--- config.mk ---
export PLATFORM = asap7
export DESIGN_NAME = ring_counter
export DESIGN_NICKNAME = d
export VERILOG_FILES = /design/src/rtl/ring_counter.sv
export SDC_FILE = /design/constraint.sdc
export NUM_CORES = 1
export LEC_CHECK = 0
export BUFFER_PORTS_ARGS = -buffer_cell BUFx2_ASAP7_75t_R
export CORE_AREA = 1 1 5.1 5.3
export CORNER = TC
export DETAILED_ROUTE_END_ITERATION = 16
export DIE_AREA = 0 0 6.1 6.3
export RECOVER_POWER = 25
export SYNTH_ARGS = -nofsm -noshare
export SYNTH_HDL_FRONTEND = slang
export SYNTH_SLANG_ARGS = --single-unit
export TNS_END_PERCENT = 20
--- constraint.sdc ---
# times in ps, capacitances in fF
create_clock -name clk -period 590 [get_ports clk]
set_clock_uncertainty 20 [all_clocks]
set_input_delay 147.5 -clock clk [delete_from_list [all_inputs] [get_ports clk]]
set_output_delay 147.5 -clock clk [all_outputs]
set_load 10 [all_outputs]
--- src/rtl/ring_counter.sv ---
// One-hot ring counter: a single token bit rotates through WIDTH stages,
// with parallel load, direction select, one-hot integrity flag, optional
// self-correction to RESET_VALUE, and a registered wrap pulse.
module ring_counter #(
    parameter int               WIDTH        = 4,
    parameter logic [WIDTH-1:0] RESET_VALUE  = {1'b1, {(WIDTH-1){1'b0}}},
    parameter bit               SELF_CORRECT = 1'b1
) (
    input  logic             clk,
    input  logic             init_n,
    input  logic             en,
    input  logic             dir,
    input  logic             load,
    input  logic [WIDTH-1:0] load_data,
    output logic [WIDTH-1:0] count,
    output logic             onehot_ok,
    output logic             wrap
);

    localparam logic [WIDTH-1:0] ONE = {{(WIDTH-1){1'b0}}, 1'b1};

    logic [WIDTH-1:0] count_q, count_d;
    logic             wrap_q, wrap_d;
    logic [WIDTH-1:0] rot_r, rot_l;

    // Both rotation candidates; dir picks one at the enabled edge.
    always_comb begin
        rot_r = {count_q[0], count_q[WIDTH-1:1]};
        rot_l = {count_q[WIDTH-2:0], count_q[WIDTH-1]};
    end

    // Exactly one bit set: nonzero and clearing the lowest set bit leaves zero.
    always_comb begin
        onehot_ok = (count_q != '0) && ((count_q & (count_q - ONE)) == '0);
    end

    // Next-state: load beats enable; a corrupted ring is either recovered
    // (not counted as a rotation, so no wrap) or rotated as-is.
    always_comb begin
        count_d = count_q;
        wrap_d  = 1'b0;
        if (load) begin
            count_d = load_data;
        end else if (en) begin
            if (SELF_CORRECT && !onehot_ok) begin
                count_d = RESET_VALUE;
            end else begin
                count_d = dir ? rot_l : rot_r;
                wrap_d  = ((dir ? rot_l : rot_r) == RESET_VALUE);
            end
        end
    end

    // State registers with synchronous active-low initialise.
    always_ff @(posedge clk) begin
        if (!init_n) begin
            count_q <= RESET_VALUE;
            wrap_q  <= 1'b0;
        end else begin
            count_q <= count_d;
            wrap_q  <= wrap_d;
        end
    end

    assign count = count_q;
    assign wrap  = wrap_q;

endmodule

--- asap7_excerpts/config.mk ---
# Excerpt of asap7/config.mk
# The design's config.mk overrides what is set with ?=.
export DONT_USE_CELLS          = *x1p*_ASAP7* *xp*_ASAP7*
export DONT_USE_CELLS          += SDF* ICG*
export PLACE_DENSITY ?= 0.60
export MIN_ROUTING_LAYER       ?= M2
export MIN_CLK_ROUTING_LAYER   ?= M4
export MAX_ROUTING_LAYER       ?= M7
--- asap7_excerpts/tech.lef ---
# Excerpt of asap7/lef/asap7_tech_1x_201209.lef
LAYER M2
  TYPE ROUTING ;
  DIRECTION HORIZONTAL ;
  WIDTH 0.018 ;
  PITCH 0.045 0.036 ;
END M2
LAYER M3
  TYPE ROUTING ;
  DIRECTION VERTICAL ;
  PITCH 0.036 ;
  WIDTH 0.018 ;
END M3
LAYER M4
  TYPE ROUTING ;
  DIRECTION HORIZONTAL ;
  PITCH 0.048 ;
  WIDTH 0.024 ;
END M4
LAYER M5
  TYPE ROUTING ;
  DIRECTION VERTICAL ;
  PITCH 0.048 ;
  WIDTH 0.024 ;
END M5
LAYER M6
  TYPE ROUTING ;
  DIRECTION HORIZONTAL ;
  PITCH 0.064 ;
  WIDTH 0.032 ;
END M6
LAYER M7
  TYPE ROUTING ;
  DIRECTION VERTICAL ;
  PITCH 0.064 ;
  WIDTH 0.032 ;
  TYPE ROUTING ;
  DIRECTION VERTICAL ;
END M7
# Excerpt of asap7/lef/asap7sc7p5t_28_R_1x_220121a.lef
SITE asap7sc7p5t
  CLASS CORE ;
  SIZE 0.054 BY 0.270 ;
END asap7sc7p5t
--- asap7_excerpts/setRC.tcl ---
# Excerpt of asap7/setRC.tcl
# Resistance in kohm and capacitance in fF, per um of wire. Final timing uses extracted values instead.
set_layer_rc -layer M2 -resistance 4.62311E-02 -capacitance 1.84542E-01
set_layer_rc -layer M3 -resistance 3.63251E-02 -capacitance 1.53955E-01
set_layer_rc -layer M4 -resistance 2.03083E-02 -capacitance 1.89434E-01
set_layer_rc -layer M5 -resistance 1.93005E-02 -capacitance 1.71593E-01
set_layer_rc -layer M6 -resistance 1.18619E-02 -capacitance 1.76146E-01
set_layer_rc -layer M7 -resistance 1.25311E-02 -capacitance 1.47030E-01
set_wire_rc -signal -resistance 3.23151E-02 -capacitance 1.73323E-01
set_wire_rc -clock -resistance 5.13971E-02 -capacitance 1.44549E-01
--- asap7_excerpts/cells.lib ---
/* An excerpt, not the whole library; the values are those that the flow read. Cells: for some kinds
   of gate, the type with the most total area after synthesis of run 1. It also covers part of the
   worst setup path after layout of run 1. Delay tables are given for some arcs of that path. Units
   and nominal conditions, the same in each file, are given once. Everything else is left out. */
/* asap7/lib/NLDM/asap7sc7p5t_AO_RVT_TT_nldm_211120.lib.gz */
library (asap7sc7p5t_AO_RVT_TT_nldm_211120) {
  delay_model : table_lookup;
  capacitive_load_unit (1,ff);
  leakage_power_unit : "1pW";
  time_unit : "1ps";
  voltage_unit : "1V";
  nom_temperature : 25;
  nom_voltage : 0.7;
  operating_conditions (PVT_0P7V_25C) {
    process : 1;
    temperature : 25;
    voltage : 0.7;
  }
  cell (AO22x1_ASAP7_75t_R) {
    area : 0.13122;
    leakage_power () {
      value : 109.675;
    }
    pin (Y) {
      direction : output;
      function : "(A1 * A2) + (B1 * B2)";
      max_capacitance : 46.08;
    }
    pin (A1) {
      direction : input;
      capacitance : 0.373286;
    }
    pin (A2) {
      direction : input;
      capacitance : 0.408576;
    }
    pin (B1) {
      direction : input;
      capacitance : 0.396932;
    }
    pin (B2) {
      direction : input;
      capacitance : 0.423442;
    }
  }
}
/* asap7/lib/NLDM/asap7sc7p5t_INVBUF_RVT_TT_nldm_220122.lib.gz */
library (asap7sc7p5t_INVBUF_RVT_TT_nldm_211120) {
  lu_table_template (delay_template_7x7_x1) {
    variable_1 : input_net_transition;
    variable_2 : total_output_net_capacitance;
  }
  cell (BUFx2_ASAP7_75t_R) {
    area : 0.0729;
    pin (Y) {
      direction : output;
      function : "A";
      max_capacitance : 92.16;
      timing () {
        related_pin : "A";
        timing_sense : positive_unate;
        timing_type : combinational;
        cell_rise (delay_template_7x7_x1) {
          index_1 ("5, 10, 20, 40, 80, 160, 320");
          index_2 ("1.44, 2.88, 5.76, 11.52, 23.04, 46.08, 92.16");
          values ( \
            "17.1391, 20.4947, 26.5415, 38.1179, 60.9729, 106.576, 197.685", \
            "18.9382, 22.2233, 28.3809, 39.8884, 62.7182, 108.327, 199.436", \
            "22.2077, 25.515, 31.5351, 43.0399, 65.9169, 111.526, 202.637", \
            "27.6291, 31.04, 37.1229, 48.6769, 71.4952, 117.088, 208.215", \
            "34.9755, 38.488, 44.615, 56.2311, 79.1033, 124.755, 215.846", \
            "44.65, 48.4698, 54.6971, 66.3408, 89.2373, 135.164, 226.117", \
            "56.8816, 61.3067, 67.9985, 79.7046, 102.412, 148.057, 239.265" \
          );
        }
      }
    }
    pin (A) {
      direction : input;
      capacitance : 0.534279;
    }
  }
}
/* asap7/lib/NLDM/asap7sc7p5t_OA_RVT_TT_nldm_211120.lib.gz */
library (asap7sc7p5t_OA_RVT_TT_nldm_211120) {
  cell (OA21x2_ASAP7_75t_R) {
    area : 0.10206;
    leakage_power () {
      value : 177.822;
    }
    pin (Y) {
      direction : output;
      function : "(A1 * B) + (A2 * B)";
      max_capacitance : 92.16;
    }
    pin (A1) {
      direction : input;
      capacitance : 0.554684;
    }
    pin (A2) {
      direction : input;
      capacitance : 0.584891;
    }
    pin (B) {
      direction : input;
      capacitance : 0.572654;
    }
  }
}
/* asap7/lib/NLDM/asap7sc7p5t_SEQ_RVT_TT_nldm_220123.lib */
library (asap7sc7p5t_SEQ_RVT_TT_nldm_220123) {
  lu_table_template (delay_template_7x7) {
    variable_1 : input_net_transition;
    variable_2 : total_output_net_capacitance;
  }
  cell (DFFHQNx1_ASAP7_75t_R) {
    area : 0.2916;
    leakage_power () {
      value : 229.737;
    }
    pin (QN) {
      direction : output;
      function : "IQN";
      max_capacitance : 46.08;
      timing () {
        related_pin : "CLK";
        timing_sense : non_unate;
        timing_type : rising_edge;
        cell_rise (delay_template_7x7) {
          index_1 ("5, 10, 20, 40, 80, 160, 320");
          index_2 ("0.72, 1.44, 2.88, 5.76, 11.52, 23.04, 46.08");
          values ( \
            "46.8856, 51.7585, 59.6949, 73.0025, 96.6372, 142.289, 233.065", \
            "48.6113, 53.4897, 61.4278, 74.7336, 98.3684, 144.016, 234.801", \
            "51.8696, 56.7494, 64.6866, 77.9935, 101.628, 147.28, 238.056", \
            "57.2704, 62.1524, 70.0953, 83.3979, 107.046, 152.682, 243.462", \
            "64.7174, 69.5804, 77.5282, 90.8352, 114.478, 160.117, 250.894", \
            "74.8327, 79.7006, 87.6505, 100.964, 124.6, 170.263, 261.046", \
            "88.0252, 92.9301, 100.866, 114.184, 137.832, 183.475, 274.383" \
          );
        }
      }
    }
    pin (CLK) {
      direction : input;
      capacitance : 0.474736;
    }
    pin (D) {
      direction : input;
      capacitance : 0.558822;
    }
    ff (IQN,IQNN) {
      clocked_on : "CLK";
      next_state : "!D";
    }
  }
}
/* asap7/lib/NLDM/asap7sc7p5t_SIMPLE_RVT_TT_nldm_211120.lib.gz */
library (asap7sc7p5t_SIMPLE_RVT_TT_nldm_211120) {
  lu_table_template (delay_template_7x7_x1) {
    variable_1 : input_net_transition;
    variable_2 : total_output_net_capacitance;
  }
  cell (AND3x1_ASAP7_75t_R) {
    area : 0.08748;
    leakage_power () {
      value : 100.76;
    }
    pin (Y) {
      direction : output;
      function : "(A * B * C)";
      max_capacitance : 46.08;
    }
    pin (A) {
      direction : input;
      capacitance : 0.589755;
    }
    pin (B) {
      direction : input;
      capacitance : 0.553015;
    }
    pin (C) {
      direction : input;
      capacitance : 0.55229;
    }
  }
  cell (AND3x2_ASAP7_75t_R) {
    area : 0.10206;
    pin (Y) {
      direction : output;
      function : "(A * B * C)";
      max_capacitance : 92.16;
      timing () {
        related_pin : "B";
        timing_sense : positive_unate;
        timing_type : combinational;
        cell_rise (delay_template_7x7_x1) {
          index_1 ("5, 10, 20, 40, 80, 160, 320");
          index_2 ("1.44, 2.88, 5.76, 11.52, 23.04, 46.08, 92.16");
          values ( \
            "27.904, 32.1262, 39.1463, 51.4735, 74.7174, 120.482, 211.726", \
            "29.0595, 33.2905, 40.3121, 52.6386, 75.8912, 121.662, 212.906", \
            "31.3807, 35.5937, 42.6091, 54.9426, 78.1903, 123.965, 215.21", \
            "35.785, 40.0174, 47.0362, 59.3252, 82.5819, 128.347, 219.592", \
            "42.7308, 47.1305, 54.3106, 66.9038, 90.23, 136.007, 227.258", \
            "52.5649, 57.1398, 64.5052, 77.1534, 100.608, 146.65, 237.858", \
            "66.2112, 71.3897, 79.162, 92.08, 115.594, 161.449, 252.999" \
          );
        }
      }
    }
    pin (A) {
      direction : input;
      capacitance : 0.590458;
    }
    pin (B) {
      direction : input;
      capacitance : 0.550805;
    }
    pin (C) {
      direction : input;
      capacitance : 0.584114;
    }
  }
}
---- Yosys cells after proc, flatten, opt, wreduce, memory -nomap -nowiden ----
Index checks and enable logic that the tools add are counted.
storage, ports and cells
  logic and storage cells ................. 17
  output and inout bits ................... 6
  input bits .............................. 9
  register bits ........................... 5
cells by class
  muxes and demuxes ....................... 4
  bitwise gates (word level) .............. 4
  reduce and logical (&&, ||, !) cells .... 5
  $add $sub $neg .......................... 1
  eq/ne operators ......................... 1
operator list
  cell                                                                number
  4-bit two-way mux                                                   4
  4-bit AND                                                           1
  4-bit equality test, second input constant                          1
  4-bit zero test                                                     1
  4-bit nonzero test                                                  1
  4-bit OR reduction                                                  1
  4-bit by 1-bit subtractor with 4-bit output, second input constant  1
  1-bit inverter                                                      3
  2-bit nonzero test                                                  1
  1-bit logical AND                                                   1

---- Logic depth before layout (Yosys ltp) ----
Gate-level depths: netlist of run 1.
  depth in word-level cells ............... 7
  mapped depth ............................ 5
  depth with buffers taken out ............ 4

---- Worst setup path before layout of run 1 ----
Ideal clock, no wire load.
  kind .................................... register to output
  start point ............................. register count_q[1], in the netlist count[1]
  end point ............................... output onehot_ok
  cell stages (with the launch flop) ...... 5
  data arrival time ....................... 193.6 ps
  data required time ...................... 422.5 ps
  path buffers ............................ 1
  path slack .............................. 228.9 ps
  cell sequence ........................... DFFHQNx1 > INVx2 > AND3x2 > AO221x1 > BUFx6f
on the way
  longest elaborated chain between the ends .. 4
  elaborated cells on any way between the ends .. 5
  those cells by class .................... add/sub: 1; bitwise: 1; reduce/logical: 3
ends and longest elaborated chain
  element                                      line  RTL
  start: declaration                           22    logic [WIDTH-1:0] count_q, count_d;
  start signal: assignment                     60    count_q <= count_d;
  4-bit by 1-bit subtractor with 4-bit output  34    onehot_ok = (count_q != '0) && ((count_q & (count_q - ONE)) == '0);
  4-bit AND                                    34
  4-bit zero test                              34
  1-bit logical AND (*)                        34
  end: declaration                             16    output logic onehot_ok,
Every way passes the cells marked *; elsewhere a longest branch is shown, timed or not.

---- Worst setup path in the final report of run 1 ----
  start point ............................. register count_q[2], in the netlist count[2]
  end point ............................... output onehot_ok
Same word-level chain as after synthesis.

---- The excerpt's cells in the synthesized netlist of run 1 ----
cells by type
  library cell      number  total area (µm²)
  DFFHQNx1          5       1.458
  AO22x1            4       0.525
  AND3x1            4       0.350
  OA21x2            3       0.306
  AND3x2            1       0.102
  BUFx2             1       0.073
  other types (17)  28      2.712
  total             46      5.526

---- Slew, load and delay along the final worst setup path of run 1 ----
With extracted wires. A load is pins plus wire; the timer also models wire resistance, so a delay can differ from the table's value at that load.
start of the path
  kind .................................... register to output
  launch clock arrival .................... 35.1 ps
arcs
  library cell  arc        edges         input wire delay (ps)  slew at the input (ps)  fanout  load (fF)  arc delay (ps)  arrival at the output (ps)
  DFFHQNx1      CLK -> QN  rise -> rise  0.0                    11.9                    7       6.38       77.5            112.7
  AND3x2        B -> Y     rise -> rise  0.3                    68.1                    4       2.54       43.9            156.8
  AO221x1       A2 -> Y    rise -> rise  0.2                    20.5                    2       1.37       32.9            190.0
  BUFx2         A -> Y     rise -> rise  0.1                    19.9                    1       10.12      39.7            229.8
at the end point
  data arrival time ....................... 230.7 ps
  data required time ...................... 422.5 ps
  path slack .............................. 191.8 ps

==> metrics.cfg, run 1 <==
[sta]
rsz0062_at_grt=false
worst_slack_ps=191.8
timing.final.crit_period_ps=398.2
min_period_over_period=0.6749
drv_slew=0
relSlewSlack=0.7872
setup_viol=0
tightest_slew_ps=68.11
tns_ps=0
fmax_mhz=2511
hold_viol=0
whs_ps=69.02

[yosys]
yosys.area.top_type_share=0.2639
synthTopCellsByArea=DFFHQNx1, AO22x1, AND3x1, OA21x2, AO221x1
synth.most_common_cell=INVx1
yosysWarnings=1
ys_types=23
synthesis.instances=46
syn_avg_cell_area_um2=0.1201
syn_area_um2=5.526
synth_common_cells=INVx1, DFFHQNx1, AND3x1, AO22x1
ys_ff_latch=5
ys.flop_type=DFFHQNx1
yosysTopAreaCell=DFFHQNx1
synth.yosys.seq_area_share=0.2639
syn-num-nets=55
postSynth.asyncResetShare=0

[cts]
cts_resized=0
cts_max_level=1
cts_setup_buffers=0
numCtsBuffers=3
cts-root-buf=BUFx2
cts_tree=done
clkLatencyLatePin_ps=35
clk_pin_slew_ps=12
cts_sinks=5
hold_buffers=0
cts_buffer_depth=2

[critical_path]
path_cells=AND3x2 -> AO221x1 -> BUFx2
cp-end-kind=output port
crit_type=flop to output port
rr_endpoint=wrap
crit_path_max_fanout=7
r2r_slack_ps=367
timing.rr.start=count[2]
critPathLaunch=count[2]
cp-endpoint=onehot_ok
crit_family=flip-flops
crit_arrival_ps=231
path_depth=3
critical_path.max_stage_delay_ps=78
slowest_stage=DFFHQNx1
cp.required_ps=423
critPathBufInv=1
r2r_cells=3
setup.worst_path.start_class=flop

[route]
drc=0
viasPerCell=4.934
drt_iter0_markers=9
drt_first_pass_iters=4
routed_wirelength_um=103
antenna_left=0
via_count=449
detail_route.wl_per_cell_um=1.132

[placed_design]
io_buffer_count=14
place_congestion=0.4767
dp_slack_ps=230.4
placed_cell_area_um2=7.086
dpl.hpwl_um=89.50

[floorplan]
num_io_pins=15
die_area_um2=38.43
initial_core_util=0.3369
die_w_um=6.100
rows=15
coreArea_um2=16.40
die-height_um=6.300

[finish]
fin_area_um2=7.377
drive_gt1_frac=0.4918
antenna_cells=0
synthToLayoutAreaGrowth_pct=33.50
multi_input_area_um2=3.266
nNetsFinal=71
seqCellArea_um2=1.458
nFillCells=103

[power_and_ir_drop]
power_density_nw_per_um2=4531
power.leakage_nw=5.504
ir_worst_vdd_uv=836.4

[worst_hold_path]
min_path_type=flop to flop

[global_route]
grt_max_degree=10
grt_overflow_total=0
grt_pass1_wl_um=182
grt_use_total=0.03923
grt_pass1_vias=458

[run_status]
status=finished, final reports clean

[run]
max-cap-violations=0

[metal layers]
layer	part of all wire	up-vias	wire length, µm	GRT usage
M3	0.44	23	45	0.06428
M2	0.40	223	41	0.07669
M5	0.087	0	9	0.03700
M1	-	196	-	-
M4	0.078	7	8	0.01835
M7	0	-	0	0
M6	0	0	0	0
[kinds of logic after synthesis]
| group | after synthesis | synth area share |
|---|---|---|
| buffers and inverters | 12 | 0.1451 |
| DFF | 5 | 0.2639 |
| AOI/OAI and AO/OA | 15 | 0.3404 |
| and+or+nand+nor | 13 | 0.2216 |
| xor gates and xnor gates | 1 | 0.02902 |
[worst min-delay path by stage]
stage          cells past startpoint      from   end
2_1_floorplan                      3  count[2]  wrap
3_3_place_gp                       2  count[2]  wrap
3_5_place_dp                       2  count[2]  wrap
4_1_cts                            2  count[2]  wrap
5_1_grt                            2  count[2]  wrap
6_report                           2  count[2]  wrap
[final cells by class]
cell class,count,area share
well taps,30,0.1186
inverters,9,0.06324
flip-flops and latches,5,0.1976
multi-input cells,29,0.4427
clock buffers,4,0.03953
repair buffers,14,0.1383
[placed cells by master (no fill, tap or decap), types with 2 or more instances in the layout]
cell type   n
OA21x2      3
NOR2x1      3
DFFHQNx1    5
INVx2       2
INVx1       6
AO221x1     2
BUFx2      18
AND3x1      4
AO32x1      2
AO22x1      4
AND4x2      2
[stage by stage]
step           total power [W]  instances  utilization
2_1_floorplan       0.00002150         46            -
3_3_place_gp        0.00002308         87       0.4320
3_5_place_dp        0.00002304         87       0.4320
4_1_cts             0.00003359         91       0.4498
5_1_grt             0.00003458         91       0.4498
6_report            0.00003343         91       0.4498
[report_power, final]
| part | internal, W | total, W | switching (W) |
|---|---|---|---|
| Combinational | 0.00000416 | 0.0000107 | 0.00000655 |
| Sequential | 0.0000108 | 0.0000120 | 0.00000119 |
| Clock | 0.00000677 | 0.0000107 | 0.00000393 |
[sequential cells by signal, summed over array words and instances, names as in the netlist]
register,flops
wrap,1
count,4
[worst min-delay path: cells and delay by family, from the launching register on]
family        cells  cell delay [ps]
simple gates      2               32
flops             1               71
No activity file was read; power rests on OpenSTA's default activity.
==> run 2: changes to the inputs <==
--- a/config.mk
+++ b/config.mk
@@ -5,11 +5,13 @@
 export SDC_FILE = /design/constraint.sdc
 export NUM_CORES = 1
 export LEC_CHECK = 0
+export ABC_AREA = 1
 export BUFFER_PORTS_ARGS = -buffer_cell BUFx2_ASAP7_75t_R
 export CORE_AREA = 1 1 5.1 5.3
 export CORNER = TC
 export DETAILED_ROUTE_END_ITERATION = 16
 export DIE_AREA = 0 0 6.1 6.3
+export PLACE_DENSITY = 0.66
 export RECOVER_POWER = 25
 export SYNTH_ARGS = -nofsm -noshare
 export SYNTH_HDL_FRONTEND = slang
==> constraint.sdc (replaced) <==
# times in ps, capacitances in fF
create_clock -name clk -period 395 [get_ports clk]
set_clock_uncertainty 20 [all_clocks]
set_input_delay 98.75 -clock clk [delete_from_list [all_inputs] [get_ports clk]]
set_output_delay 98.75 -clock clk [all_outputs]
set_load 10 [all_outputs]
==> run 2 against run 1 <==
- synthesized area up 21%
- clock-buffer cell count unchanged
- hold slack worse by 2.3 ps
- critical path depth up 1
- total power up 75%
- synthesized cell count up 30%
- register-to-register slack worse by 190 ps
- largest power group is now combinational cells
==> metrics.cfg, run 2 <==
[cts]
hold_buffers=0  ; unchanged
cts-root-buf=BUFx2  ; unchanged
cts_setup_buffers=0  ; unchanged
cts_resized=0  ; unchanged
clkLatencyLatePin_ps=36  ; was 35 ps
clk_pin_slew_ps=13  ; was 12 ps
cts_max_level=1  ; unchanged
cts_sinks=5  ; unchanged
numCtsBuffers=3  ; unchanged
cts_buffer_depth=2  ; unchanged
cts_tree=done  ; unchanged

[finish]
multi_input_area_um2=4.082  ; was 3.266 µm²
nNetsFinal=82  ; was 71
nFillCells=116  ; was 103
final_common_cell=BUFx2  ; unchanged
largest_reg_flops=4  ; unchanged
fin_area_um2=8.238  ; was 7.377 µm²
antenna_cells=0  ; unchanged
final_cell_mix=BUFx2, NAND2x1, INVx1  ; was BUFx2, INVx1, DFFHQNx1
seqCellArea_um2=1.458  ; unchanged
synthToLayoutAreaGrowth_pct=23.63  ; was 33.50%
drive_gt1_frac=0.3472  ; was 0.4918

[sta]
hold_viol=0  ; unchanged
rsz0062_at_grt=false  ; unchanged
fmax_mhz=2828
tightest_slew_ps=80.39  ; was 68.11 ps
tns_ps=0  ; unchanged
drv_slew=0  ; unchanged
min_period_over_period=0.8953
relSlewSlack=0.7488  ; was 0.7872
setup_viol=0  ; unchanged
timing.final.crit_period_ps=353.7

[critical_path]
critical_path.max_stage_delay_ps=76  ; was 78 ps
setup.worst_path.start_class=flop  ; unchanged
crit_arrival_ps=235  ; was 231 ps
path_cells=XOR2x1 -> INVx2 -> AOI21x1 -> BUFx2  ; was AND3x2 -> AO221x1 -> BUFx2
crit_path_max_fanout=6  ; was 7
cp-end-kind=output port  ; unchanged
cp.required_ps=276  ; was 423 ps
crit_type=flop to output port  ; unchanged
slowest_stage=DFFHQNx1  ; unchanged

[run]
max-cap-violations=0  ; unchanged

[yosys]
synth.most_common_cell=NAND2x1  ; was INVx1
syn-num-nets=69  ; was 55
synth_common_cells=NAND2x1, INVx1, DFFHQNx1  ; was INVx1, DFFHQNx1, AND3x1, AO22x1
ys.flop_type=DFFHQNx1  ; unchanged
yosysTopAreaCell=DFFHQNx1  ; unchanged
synthesis.instances=60  ; was 46
syn_area_um2=6.663  ; was 5.526 µm²
yosysWarnings=1  ; unchanged
postSynth.asyncResetShare=0  ; unchanged
synthTopCellsByArea=DFFHQNx1, NAND2x1, AOI22x1, AOI21x1, OAI21x1  ; was DFFHQNx1, AO22x1, AND3x1, OA21x2, AO221x1
yosys.area.top_type_share=0.2188  ; was 0.2639
ys_ff_latch=5  ; unchanged
synth.yosys.seq_area_share=0.2188  ; was 0.2639
syn_avg_cell_area_um2=0.1111  ; was 0.1201 µm²
ys_types=18  ; was 23

[power_and_ir_drop]
switchingPower_w=0.00002414  ; was 0.00001167 W
p_comb_frac=0.392  ; was 0.321
power_density_nw_per_um2=7100  ; was 4531 nW/µm²
swShare=0.4127  ; was 0.3492
total_power_w=0.00005849  ; was 0.00003343 W
power.leakage_nw=5.930  ; was 5.504 nW
seq_power_share=0.321  ; was 0.359
ir_worst_vdd_uv=1681  ; was 836.4 µV
p_int_w=0.00003435  ; was 0.00002175 W
clkPwrFrac=0.287  ; was 0.320

[route]
antenna_left=0  ; unchanged
drc=0  ; unchanged
drt_first_pass_iters=2  ; was 4
detail_route.wl_per_cell_um=1.167  ; was 1.132 µm
routed_wirelength_um=119  ; was 103 µm
via_count=484  ; was 449
viasPerCell=4.745  ; was 4.934
drt_iter0_markers=2  ; was 9
wl_m4_um=17  ; was 8 µm
route.m3.wl_um=55  ; was 45 µm
m2Wirelength_um=40  ; was 41 µm

[placed_design]
dpl.hpwl_um=103.7  ; was 89.50 µm
place_congestion=0.4651  ; was 0.4767
io_buffer_count=14  ; unchanged
placed_cell_area_um2=7.946  ; was 7.086 µm²

[floorplan]
die_area_um2=38.43  ; unchanged
die-height_um=6.300  ; unchanged
die_w_um=6.100  ; unchanged
rows=15  ; unchanged
num_io_pins=15  ; unchanged
initial_core_util=0.4062  ; was 0.3369
coreArea_um2=16.40  ; unchanged

[run_status]
status=finished, final reports clean  ; unchanged

[global_route]
grt_pass1_wl_um=198  ; was 182 µm
grt_overflow_total=0  ; unchanged
grt_pass1_vias=443  ; was 458
grt_max_degree=8  ; was 10
grt_use_total=0.04482  ; was 0.03923

[worst_hold_path]
min_path_type=input pin to flop  ; was flop to flop

run 2: cell types whose count changed in the layout (fill, tap and decap cells not counted), sizes merged, moves of 3 or more:
| cell | previous run | this run |
|---|---|---|
| OAI21 | 0 | 4 |
| AOI22 | 0 | 4 |
| NAND2 | 1 | 11 |
| AOI21 | 1 | 4 |
| AND4 | 3 | 0 |
| AO22 | 4 | 0 |
run 2: routing by layer:
metal | share of wire | vias to the layer above | GRT usage
M6 | 0 | 0 | 0
M1 | - | 207 | -
M2 | 0.34 | 242 | 0.07984
M4 | 0.14 | 7 | 0.03899
M3 | 0.46 | 28 | 0.07648
M5 | 0.050 | 0 | 0.02938
M7 | 0 | - | 0
run 2: cells by family after synthesis:
family | after synthesis | share of synthesized area
XOR/XNOR | 3 | 0.07659
flip-flops | 5 | 0.2188
buffers and inverters | 17 | 0.1685
AND/OR/NAND/NOR | 21 | 0.2779
AO/OA/AOI/OAI | 14 | 0.2582
run 2: power groups by stage:
stage	sequential [W]	clock, W	combinational [W]
after global routing	0.0000189	0.0000178	0.0000239
after floorplan	0.0000171	0	0.0000227
after detailed placement	0.0000192	0	0.0000230
final	0.0000188	0.0000168	0.0000229
after CTS	0.0000188	0.0000171	0.0000230
after global placement	0.0000192	0	0.0000230
run 2: worst paths after layout:
check                                  start  cells past startpoint   endpoint  slack, ps
worst max-delay path                count[2]                      4  onehot_ok         41
worst min-delay path            load_data[1]                      3   count[1]         67
worst min register to register      count[0]                      3   count[0]         76
worst max register to register      count[2]                      4       wrap        176
run 2: metrics by stage:
stage	instances	hold WS [ps]	setup WS, ps	util
after floorplan	60	68.97	108.3	-
after global placement	98	74.70	83.18	0.4844
after detailed placement	98	75.28	81.49	0.4844
after CTS	102	65.98	40.05	0.5022
after global routing	102	65.74	31.32	0.5022
final	102	66.70	41.34	0.5022
run 2: cell type report:
| type | count | share of cell area |
|---|---|---|
| Timing Repair Buffer | 14 | 0.1239 |
| Sequential cell | 5 | 0.1770 |
| Tap cell | 30 | 0.1062 |
| Multi-Input combinational cell | 38 | 0.4956 |
| Clock buffer | 4 | 0.03540 |
| Inverter | 11 | 0.06195 |
run 2: critical path: cells and delay by family, from the launching register on:
family,cells,cell delay (ps)
flip-flops,1,76
buffers and inverters,2,57
AO/OA/AOI/OAI,1,26
XOR/XNOR,1,37
